===== config.mk =====
export PLATFORM = asap7
export DESIGN_NAME = instruction_fetch_flat
export DESIGN_NICKNAME = d
export VERILOG_FILES = /design/src/rtl/instruction_fetch_if.sv /design/src/rtl/instruction_fetch.sv /design/src/flat_wrapper.sv
export SDC_FILE = /design/constraint.sdc
export NUM_CORES = 1
export LEC_CHECK = 0
export ABC_AREA = 1
export BUFFER_PORTS_ARGS = -buffer_cell BUFx2_ASAP7_75t_R
export CAP_MARGIN = 40
export CORE_ASPECT_RATIO = 0.7
export CORE_UTILIZATION = 50
export CORNER = TC
export DETAILED_ROUTE_END_ITERATION = 12
export PLACE_DENSITY = 0.75
export SLEW_MARGIN = 0
export SYNTH_ARGS = -nofsm -noshare
export SYNTH_HDL_FRONTEND = slang
export SYNTH_SLANG_ARGS = --single-unit

===== constraint.sdc =====
# times in ps, capacitances in fF
create_clock -name clk -period 400 [get_ports clk]
set_input_delay 20 -clock clk [delete_from_list [all_inputs] [get_ports clk]]
set_output_delay 20 -clock clk [all_outputs]
set_load 2 [all_outputs]

===== src/rtl/instruction_fetch_if.sv =====
// Fetch-unit signal bundle: core-side control, instruction-memory bus and
// decode-stage outputs. The master modport is the fetch unit itself.
interface instruction_fetch_if #(
  parameter int unsigned XLEN = 32
);
  logic            phase_fetch;
  logic            jump_en;
  logic [XLEN-1:0] jump_addr;
  logic            imem_req;
  logic [XLEN-1:0] imem_addr;
  logic            imem_ack;
  logic [31:0]     imem_rdata;
  logic [31:0]     inst;
  logic [XLEN-1:0] curr_pc_fd;
  logic [XLEN-1:0] next_pc_fd;
  logic            inst_valid;
  logic            misalign_fd;
  logic            stall_fetch;

  modport master (
    input  phase_fetch, jump_en, jump_addr, imem_ack, imem_rdata,
    output imem_req, imem_addr, inst, curr_pc_fd, next_pc_fd,
           inst_valid, misalign_fd, stall_fetch
  );

  modport slave (
    output phase_fetch, jump_en, jump_addr, imem_ack, imem_rdata,
    input  imem_req, imem_addr, inst, curr_pc_fd, next_pc_fd,
           inst_valid, misalign_fd, stall_fetch
  );
endinterface


===== src/rtl/instruction_fetch.sv =====
// Instruction fetch unit: holds the PC, issues one instruction-memory read
// per phase_fetch strobe, and handles PC redirects, including redirects that
// arrive while a read is outstanding (the stale response is dropped and the
// target is re-requested).
module instruction_fetch #(
  parameter int unsigned     XLEN         = 32,
  parameter logic [XLEN-1:0] RESET_VECTOR = '0
) (
  input  logic                clk,
  input  logic                rst,
  instruction_fetch_if.master bus
);

  localparam logic [31:0] NOP = 32'h0000_0013;

  typedef enum logic {ST_IDLE, ST_WAIT} state_t;

  state_t          r_state;
  state_t          w_next_state;
  logic [XLEN-1:0] r_pc;
  logic [XLEN-1:0] r_req_addr;
  logic            r_req_mis;
  logic            r_pend_mis;
  logic            r_kill;
  logic [31:0]     r_inst;
  logic [XLEN-1:0] r_curr_pc;
  logic [XLEN-1:0] r_next_pc;
  logic            r_inst_valid;
  logic            r_misalign;

  logic [XLEN-1:0] w_fa;
  logic            w_mf;
  logic            w_kill_now;
  logic [XLEN-1:0] w_req_plus4;

  // Fetch address/misalign flag and the kill condition for the current cycle
  always_comb begin
    w_fa        = bus.jump_en ? bus.jump_addr : r_pc;
    w_fa[1:0]   = 2'b00;
    w_mf        = bus.jump_en & (|bus.jump_addr[1:0]);
    w_kill_now  = r_kill | bus.jump_en;
    w_req_plus4 = r_req_addr + XLEN'(4);
  end

  // State register
  always_ff @(posedge clk) begin
    if (rst) r_state <= ST_IDLE;
    else     r_state <= w_next_state;
  end

  // Next-state logic
  always_comb begin
    w_next_state = r_state;
    case (r_state)
      ST_IDLE: if (bus.phase_fetch) w_next_state = ST_WAIT;
      ST_WAIT: if (bus.imem_ack && !w_kill_now) w_next_state = ST_IDLE;
      default: w_next_state = ST_IDLE;
    endcase
  end

  // Output logic: request and stall follow the state, the rest are registered
  always_comb begin
    bus.imem_req    = (r_state == ST_WAIT);
    bus.stall_fetch = (r_state == ST_WAIT);
    bus.imem_addr   = r_req_addr;
    bus.inst        = r_inst;
    bus.curr_pc_fd  = r_curr_pc;
    bus.next_pc_fd  = r_next_pc;
    bus.inst_valid  = r_inst_valid;
    bus.misalign_fd = r_misalign;
  end

  // Datapath: PC, request latch, kill tracking and decode-stage registers.
  // A redirect seen during WAIT is parked in r_pc/r_pend_mis (the PC is not
  // otherwise used while a request is outstanding), so the latest jump wins
  // and is re-requested on the ack that discards the stale response.
  always_ff @(posedge clk) begin
    if (rst) begin
      r_pc         <= RESET_VECTOR;
      r_req_addr   <= RESET_VECTOR;
      r_req_mis    <= 1'b0;
      r_pend_mis   <= 1'b0;
      r_kill       <= 1'b0;
      r_inst       <= NOP;
      r_curr_pc    <= RESET_VECTOR;
      r_next_pc    <= RESET_VECTOR + XLEN'(4);
      r_inst_valid <= 1'b0;
      r_misalign   <= 1'b0;
    end else begin
      r_inst_valid <= 1'b0;
      case (r_state)
        ST_IDLE: begin
          if (bus.phase_fetch) begin
            r_req_addr <= w_fa;
            r_req_mis  <= bus.jump_en ? w_mf : r_pend_mis;
            r_pend_mis <= 1'b0;
            r_pc       <= w_fa;
          end else if (bus.jump_en) begin
            r_pc       <= w_fa;
            r_pend_mis <= w_mf;
          end
        end
        ST_WAIT: begin
          if (bus.imem_ack) begin
            if (w_kill_now) begin
              r_req_addr <= bus.jump_en ? w_fa : r_pc;
              r_req_mis  <= bus.jump_en ? w_mf : r_pend_mis;
              r_pc       <= bus.jump_en ? w_fa : r_pc;
              r_pend_mis <= 1'b0;
              r_kill     <= 1'b0;
            end else begin
              r_inst       <= bus.imem_rdata;
              r_curr_pc    <= r_req_addr;
              r_next_pc    <= w_req_plus4;
              r_misalign   <= r_req_mis;
              r_inst_valid <= 1'b1;
              r_pc         <= w_req_plus4;
            end
          end else if (bus.jump_en) begin
            r_kill     <= 1'b1;
            r_pc       <= w_fa;
            r_pend_mis <= w_mf;
          end
        end
        default: ;
      endcase
    end
  end

endmodule


===== src/flat_wrapper.sv =====
// flat-port wrapper written by rule: the top's interface ports become plain ports
module instruction_fetch_flat 
#(
  parameter int unsigned     XLEN         = 32,
  parameter logic [XLEN-1:0] RESET_VECTOR = '0
)
  (clk, rst, bus_phase_fetch, bus_jump_en, bus_jump_addr, bus_imem_ack, bus_imem_rdata, bus_imem_req, bus_imem_addr, bus_inst, bus_curr_pc_fd, bus_next_pc_fd, bus_inst_valid, bus_misalign_fd, bus_stall_fetch);
  instruction_fetch_if #(.XLEN(XLEN)) bus_i ();
  input  logic clk;
  input  logic rst;
  input wire logic [$bits(bus_i.phase_fetch)-1:0] bus_phase_fetch;
  input wire logic [$bits(bus_i.jump_en)-1:0] bus_jump_en;
  input wire logic [$bits(bus_i.jump_addr)-1:0] bus_jump_addr;
  input wire logic [$bits(bus_i.imem_ack)-1:0] bus_imem_ack;
  input wire logic [$bits(bus_i.imem_rdata)-1:0] bus_imem_rdata;
  output wire logic [$bits(bus_i.imem_req)-1:0] bus_imem_req;
  output wire logic [$bits(bus_i.imem_addr)-1:0] bus_imem_addr;
  output wire logic [$bits(bus_i.inst)-1:0] bus_inst;
  output wire logic [$bits(bus_i.curr_pc_fd)-1:0] bus_curr_pc_fd;
  output wire logic [$bits(bus_i.next_pc_fd)-1:0] bus_next_pc_fd;
  output wire logic [$bits(bus_i.inst_valid)-1:0] bus_inst_valid;
  output wire logic [$bits(bus_i.misalign_fd)-1:0] bus_misalign_fd;
  output wire logic [$bits(bus_i.stall_fetch)-1:0] bus_stall_fetch;
  assign bus_i.phase_fetch = bus_phase_fetch;
  assign bus_i.jump_en = bus_jump_en;
  assign bus_i.jump_addr = bus_jump_addr;
  assign bus_i.imem_ack = bus_imem_ack;
  assign bus_i.imem_rdata = bus_imem_rdata;
  assign bus_imem_req = bus_i.imem_req;
  assign bus_imem_addr = bus_i.imem_addr;
  assign bus_inst = bus_i.inst;
  assign bus_curr_pc_fd = bus_i.curr_pc_fd;
  assign bus_next_pc_fd = bus_i.next_pc_fd;
  assign bus_inst_valid = bus_i.inst_valid;
  assign bus_misalign_fd = bus_i.misalign_fd;
  assign bus_stall_fetch = bus_i.stall_fetch;
  instruction_fetch #(.XLEN(XLEN), .RESET_VECTOR(RESET_VECTOR)) u_core (.clk(clk), .rst(rst), .bus(bus_i));
endmodule

* After elaboration in Yosys (flattened, before gate mapping)
Index checks and enable logic that the tools add are counted.
Operators by class: multiplexer cells 25, eq/ne operators 5, add/sub/neg operators 1, reduce and logical (&&, ||, !) cells 8, bitwise gates (word level) 5
Operator list (number):
- 2-to-1 mux 32 bit | 8
- one-hot mux 32 bit (2 select lines) | 2
- adder 32 x 3 -> 32 bit (second input constant) | 1
- 2-to-1 mux 1 bit | 12
- AND reduction 3 bit | 3
- inequality test 2 bit (second input constant) | 3
- one-hot mux 1 bit (2 select lines) | 3
- inequality test 3 bit (second input constant) | 1
- inverter 1 bit | 3
- OR reduction 3 bit | 1
- inequality test 2 x 1 -> 1 bit (second input constant) | 1
- nonzero test 2 bit | 1
- OR reduction 2 bit | 1
- bitwise AND 1 bit | 1
- logical AND 1 bit | 1
- zero test 1 bit | 1
- bitwise OR 1 bit | 1
Storage, ports and cells: bits of input ports 69, bits in registers 166, output and inout port bits 132, word-level logic and storage cells 55

* Depth between registers and ports, before layout
Gate-level depths: netlist of run 1.
depth after elaboration 6, gate-level depth with buffers 8, depth with buffers taken out 7

* Worst setup path after synthesis of run 1
OpenSTA, ideal clock, no wires.
path kind flip-flop to flip-flop, from register u_core.r_req_addr[2], in the netlist u_core.bus.imem_addr[2], to register u_core.r_next_pc[21], in the netlist u_core.bus.next_pc_fd[21], buffers on the path 0, arrival 227.0 ps, stages on the path, launching flop included 8, setup time 20.7 ps, period minus slack after synthesis 247.7 ps, slack 152.3 ps, required time 379.3 ps, cells stage by stage DFFHQNx1 -> NOR2x2 -> NAND2x2 -> NOR2x2 -> NAND2x2 -> INVx1 -> AO21x2 -> OAI21x1
On the way: word-level cells in the longest chain between the ends 1
RTL lines:
- from (decl) | RTL line instruction_fetch.sv:21 | logic [XLEN-1:0] r_req_addr;
- from (signal assigned) | RTL line instruction_fetch.sv:94 | r_req_addr <= w_fa;
- from (signal assigned) | RTL line instruction_fetch.sv:106 | r_req_addr <= bus.jump_en ? w_fa : r_pc;
- adder 32 x 3 -> 32 bit | RTL line instruction_fetch.sv:42 | w_req_plus4 = r_req_addr + XLEN'(4);
- to (signal assigned) | RTL line instruction_fetch.sv:86 | r_next_pc <= RESET_VECTOR + XLEN'(4);
- to (signal assigned) | RTL line instruction_fetch.sv:114 | r_next_pc <= w_req_plus4;
- to (decl) | RTL line instruction_fetch.sv:27 | logic [XLEN-1:0] r_next_pc;
Every way passes these cells. A chain may end at the register's enable or synchronous reset.

* Worst setup path in the final report of run 1
from register u_core.r_state, in the netlist u_core.bus.imem_req, to register u_core.r_inst[25], in the netlist u_core.bus.inst[25]
On the way: word-level cells in the longest chain between the ends 1
RTL lines:
- from (decl) | RTL line instruction_fetch.sv:18 | state_t r_state;
- from (signal assigned) | RTL line instruction_fetch.sv:48 | else r_state <= w_next_state;
- AND reduction 3 bit (no source line)
- to (signal assigned) | RTL line instruction_fetch.sv:112 | r_inst <= bus.imem_rdata;
- to (decl) | RTL line instruction_fetch.sv:25 | logic [31:0] r_inst;
Every way passes these cells.

==> results.yml, run 1 <==
outcome:
  status: "complete, no violations"
critical_path:
  worstPathArrival_ps: 394
  crit_path_end_kind: "flop"
  crit_path_max_fanout: 86
  required_ps: 480
  cp-startpoint: "u_core.bus.imem_req"
  crit_type: "reg -> reg"
  r2r-start: "u_core.bus.imem_req"
  cp-start-kind: "flop"
synthesis:
  synth_nets: 873
  syn_area_um2: 105
  seq_area_frac_synth_pct: 45.5
  synth_cell_type_count: 30
  yosysWarningCount: 1
  syn_inst: 804
  yosysTopAreaCell: "DFFHQNx1"
  synth_seq_cells: 164
  synth_top_area_share_pct: 45.5
  avgSynthCellArea_um2: 0.131
  synth_area_leaders: "DFFHQNx1, AO22x1, INVx1, NOR2x1, NAND2x1"
detailed_routing:
  drtIter0Drc: 140
  vias: 8314
  postRouteAntennaNets: 0
  viasPerCell: 6.72
  drc: 0
  dr.pass1.iters: 4
  drt_wl_total_um: 2520
  wl_per_cell_um: 2.03
placement:
  routabilityCongestion: 0.578
  io_buffers: 200
  placed_area_um2: 119
  dp_hpwl_um: 1710
floorplanning:
  start_util_pct: 51.2
  die_h_um: 14.1
  coreArea_um2: 205
  die_w_um: 19.3
  rows: 44
  io_pins: 201
  die-area_um2: 273
timing:
  worstMarginPinSlew_ps: 174
  rsz0062_at_grt: "false"
  setup-tns-final_ps: 0
  slew_headroom_pct: 45.8
  clock_skew_ps: 6.28
  fmax_mhz: 3180
  hold_viol: 0
  slew_violations: 0
  period_share_pct: 78.7
  setup_viol: 0
  period_needed_ps: 315
hold_path:
  hp-start: "bus_imem_ack"
  min_path_type: "in -> reg"
clock_tree:
  cts_tree: "built"
  clk_pin_slew_worst_paths_ps: 19
  cts_setup_buffers: 0
  cts_resized: 0
  htreeDepth: 4
  cts_root_buf: "BUFx4"
  clkSinkCount: 164
  insertion_delay_ps: 86
  clk_path_buf_depth: 2
  cts_made_buffers: 17
power:
  power.leakage_nw: 122
  max-vdd-ir-drop_mv: 3.02
  p_per_area_nw_per_um2: 8340
  fin_total_pwr_w: 0.00113
global_routing:
  grt_pass1_wl_um: 3930
  gr-usage-all-layers_pct: 11.4
  grt_max_degree: 87
  overflow: 0
  grt_pass1_vias: 7873
layout:
  final_area_um2: 135
  syn_to_final_growth_pct: 28.8
  nNetsFinal: 1208
  antenna_cells: 0
  drive_above_1_share_pct: 41.5
job:
  cap_violations: 0
per-layer routing:
metal  wire [um]  GRT usage, %  vias up
M1             -             -     3259
M2          1030          27.5     4377
M3          1090          20.9      537
M4           285          4.31      139
M5           120          3.33        2
M6             0             0        0
M7             0             0        -
power breakdown:
part	leakage, nW	switching (W)	internal [W]
clock	7.16	0.000187	0.000235
sequential	36.4	0.0000176	0.000517
combinational	78.6	0.0000934	0.0000797
through the flow:
stage	hold WS (ps)	utilization, %	setup slack, ps	std cells
final	4.71	66.0	85.1	1238
after global routing	2.65	66.0	98.6	1238
after CTS	2.82	66.0	119	1238
after detailed placement	45.8	58.1	90.9	1055
after global placement	45.6	58.1	90.6	1055
after floorplan	28.6	-	152	804
layout by cell type, fill, tap and decap left out, types with 4 or more instances in the layout:
cell / count
BUFx6f: 4
OAI22x1: 21
NOR2x1: 65
AO21x1: 56
NOR2x2: 7
AND2x2: 10
NAND2x1: 64
INVx1: 154
INVx3: 6
DFFHQNx1: 164
AOI21x1: 28
OR3x1: 7
BUFx2: 355
INVx2: 7
BUFx10: 17
OAI21x1: 44
AO22x2: 10
OA21x2: 41
AO22x1: 52
AND3x1: 7
NAND3x1: 7
synthesized netlist by cell type (all sizes together):
library cell  count
OAI21            44
DFFHQN          164
AND2             11
AO32              2
OA211             1
NOR2             72
AO21             57
AND4              2
AND3              7
NAND2            67
OA21             41
OR3               7
NAND3             7
OAI22            21
BUF              44
AO22             62
XOR2              1
INV             163
OA22              3
AOI21            28
cells by family (layout without fill, tap and decap cells):
logic type	after synthesis	after routing	synth area share, %
AO/OA/AOI/OAI	259	259	28.3
XOR/XNOR	1	1	0.153
buffers and inverters	207	553	10.6
flip-flops	164	164	45.5
AND/OR/NAND/NOR	173	173	15.5
registers in the layout, summed over array words and instances, names as in the netlist:
name                    flops
u_core.r_kill               1
u_core.bus.curr_pc_fd      30
u_core.bus.inst_valid       1
u_core.bus.inst            32
u_core.r_pend_mis           1
u_core.r_pc                32
u_core.bus.imem_req         1
u_core.bus.imem_addr       32
u_core.bus.next_pc_fd      32
u_core.bus.misalign_fd      1
u_core.r_req_mis            1
final cells by class:
| class | count | area [um2] |
|---|---|---|
| fill | 1085 | 69.8 |
| sequential | 164 | 47.8 |
| multi-input combinational | 433 | 46.2 |
| timing repair buffer | 360 | 26.6 |
| inverter | 163 | 7.29 |
| clock buffer | 24 | 4.51 |
| tap | 88 | 2.57 |
| clock inverter | 6 | 0.496 |
critical path: stages (launching register included):
cell and delay (ps):
DFFHQNx1 67, NOR2x2 26, AND2x4 33, NOR2x2 16
BUFx6f 44, AO22x2 58, BUFx2 20
worst paths after layout:
| path | depth (start not counted) | endpoint | slack, ps |
|---|---|---|---|
| min reg2reg | 1 | u_core.r_pend_mis | 50 |
| max | 6 | u_core.bus.inst[25] | 85 |
| min | 5 | u_core.r_kill | 5 |
| max reg2reg | 6 | u_core.bus.inst[25] | 85 |
repair_timing:
item | in CTS | in global routing
endpoints found under the hold margin | 102 | 0
hold buffers | 153 | 0
setup endpoints to repair | 0 | 0
(Power assumes the default switching activity.)
==> inputs of run 2 (changes only) <==
CORE_UTILIZATION = 49   (was 50)
PLACE_DENSITY = 0.77   (was 0.75)
clock period = 260 ps   (was 400 ps; I/O delays follow)
==> run 2 against run 1 <==
Compared with the run above:
- the flow now finishes with violations (setup timing)
- sequential power rose by 53%
- via count rose by 5.8%
- sequential share of layout area fell by 1.6 points
- setup slack got worse by 130 ps
- design area rose by 4.6%
- flip-flop and latch count did not move
- non-clock buffer count rose by 70
- global-route usage rose by 0.66 points
==> results.yml, run 2 (synthesized netlist as in run 1, its figures left out) <==
outcome:
  violations: "setup timing"
  status: "finished with violations"
critical_path:
  crit_path_max_fanout: 86
  crit_type: "reg -> reg"
  crit_chain: "NOR2x2, AND2x4, NOR2x2, BUFx12f, NAND2x1, OAI21x1"
  required_ps: 337
  critPathSlowestCell: "DFFHQNx1"
  r2r-start: "u_core.bus.imem_req"
  cp-start-kind: "flop"
  crit_path_max_incr_delay_ps: 63
  crit_path_end_kind: "flop"
  worstPathArrival_ps: 381
  cp-startpoint: "u_core.bus.imem_req"
  critPathMostFrequentCell: "NOR2x2"
layout:
  final_common_cell: "BUFx2"
  nNetsFinal: 1278
  syn_to_final_growth_pct: 34.8
  drive_above_1_share_pct: 45.3
  antenna_cells: 0
  instances_no_fill: 1312
  layout_common_cells: "BUFx2, DFFHQNx1, INVx1, NOR2x1, NAND2x1"
  final_area_um2: 142
global_routing:
  grt_max_degree: 87
  use_m4_pct: 4.10
  grtUsagem3_pct: 22.9
  grt_pass1_wl_um: 4280
  gr-usage-all-layers_pct: 12.1
  grtUsagem2_pct: 28.0
  overflow: 0
  grt_pass1_vias: 8297
  busiest_layer: "M2"
timing:
  clock_skew_ps: 5.59
  period_share_pct: 117
  worstMarginPinSlew_ps: 205
  setup_viol: 48
  postLayoutSetupSlackWorst_ps: -44.7
  setup-tns-final_ps: -1538
  slew_violations: 0
  fmax_mhz: 3280
  hold_viol: 0
  period_needed_ps: 305
  slew_headroom_pct: 35.8
power:
  max-vdd-ir-drop_mv: 5.57
  fin_total_pwr_w: 0.00176
  p_per_area_nw_per_um2: 12400
  power.leakage_nw: 129
detailed_routing:
  drt_wl_total_um: 2740
  postRouteAntennaNets: 0
  drtIter0Drc: 155
  dr.pass1.iters: 4
  viasPerCell: 6.71
  drc: 0
  vias: 8798
  wl_per_cell_um: 2.09
clock_tree:
  insertion_delay_ps: 86
  clk_pin_slew_worst_paths_ps: 18
  cts_root_buf: "BUFx4"
  htreeDepth: 4
  clkSinkCount: 164
  clk_path_buf_depth: 2
  cts_made_buffers: 17
  cts_tree: "built"
floorplanning:
  die-area_um2: 278
  start_util_pct: 49.6
  coreArea_um2: 212
  die_h_um: 14.3
  rows: 45
  die_w_um: 19.5
  io_pins: 201
job:
  cap_violations: 0
placement:
  placed_area_um2: 122
  dp_hpwl_um: 1790
  routabilityCongestion: 0.588
  io_buffers: 200
  dp_cells: 1082
hold_path:
  min_path_type: "in -> reg"
  hp-start: "bus_jump_addr[11]"
==> run 2: changes by cell type in the layout (fill, tap and decap cells not counted) <==
cell / change
NAND2x1: -5
NAND2x2: +5
INVx5: +2
BUFx12f: +1
BUFx3: +21
BUFx10: +1
INVx6: +1
BUFx6f: +4
BUFx2: +43
BUFx24: -1
==> run 2: final cells by class <==
type / count / area [um2]
timing repair buffer: 430 / 32.5
sequential: 164 / 47.8
tap: 90 / 2.62
clock inverter: 9 / 0.816
multi-input combinational: 433 / 46.5
inverter: 163 / 7.29
clock buffer: 23 / 4.20
fill: 1021 / 70.2
==> run 2: repair_timing <==
action,CTS,global route
setup endpoints to repair,0,82
hold buffers,196,1
setup buffers,0,1
endpoints found under the hold margin,102,1
resized for setup,0,6
==> run 2: critical path: cells and delay by family (launching register included) <==
family / cells / cell delay (ps)
flip-flops: 1 / 63
AO/OA/AOI/OAI: 1 / 16
AND/OR/NAND/NOR: 4 / 120
buffers and inverters: 1 / 32
==> run 2: path summary, 6_finish.rpt <==
check	depth (start not counted)	slack [ps]	endpoint
setup / recovery	6	-45	u_core.bus.next_pc_fd[26]
hold / removal	6	2	u_core.bus.imem_addr[11]
setup reg to reg	6	-45	u_core.bus.next_pc_fd[26]
hold reg to reg	1	52	u_core.bus.misalign_fd
==> run 2: through the flow <==
stage	util (%)	setup slack (ps)	hold WS, ps
after floorplan	-	12.3	21.6
after global placement	57.5	12.1	38.6
after detailed placement	57.5	7.73	38.8
after CTS	66.6	7.89	0.0757
after global routing	66.9	-0.498	0.269
final	66.9	-44.7	2.12
==> run 2: layer usage <==
layer,routed length [um],part of all wire [%],vias up
M3,1270,46,626
M6,0,0,0
M5,127,4.6,0
M2,1060,39,4624
M4,285,10,147
M7,0,0,-
M1,-,-,3401
==> run 2: report_power, final <==
part           leakage [nW]  switching [W]  total (W)  internal [W]
clock network          7.09       0.000300   0.000643      0.000343
registers              36.4      0.0000256   0.000821      0.000795
logic                  85.0       0.000156   0.000299      0.000143
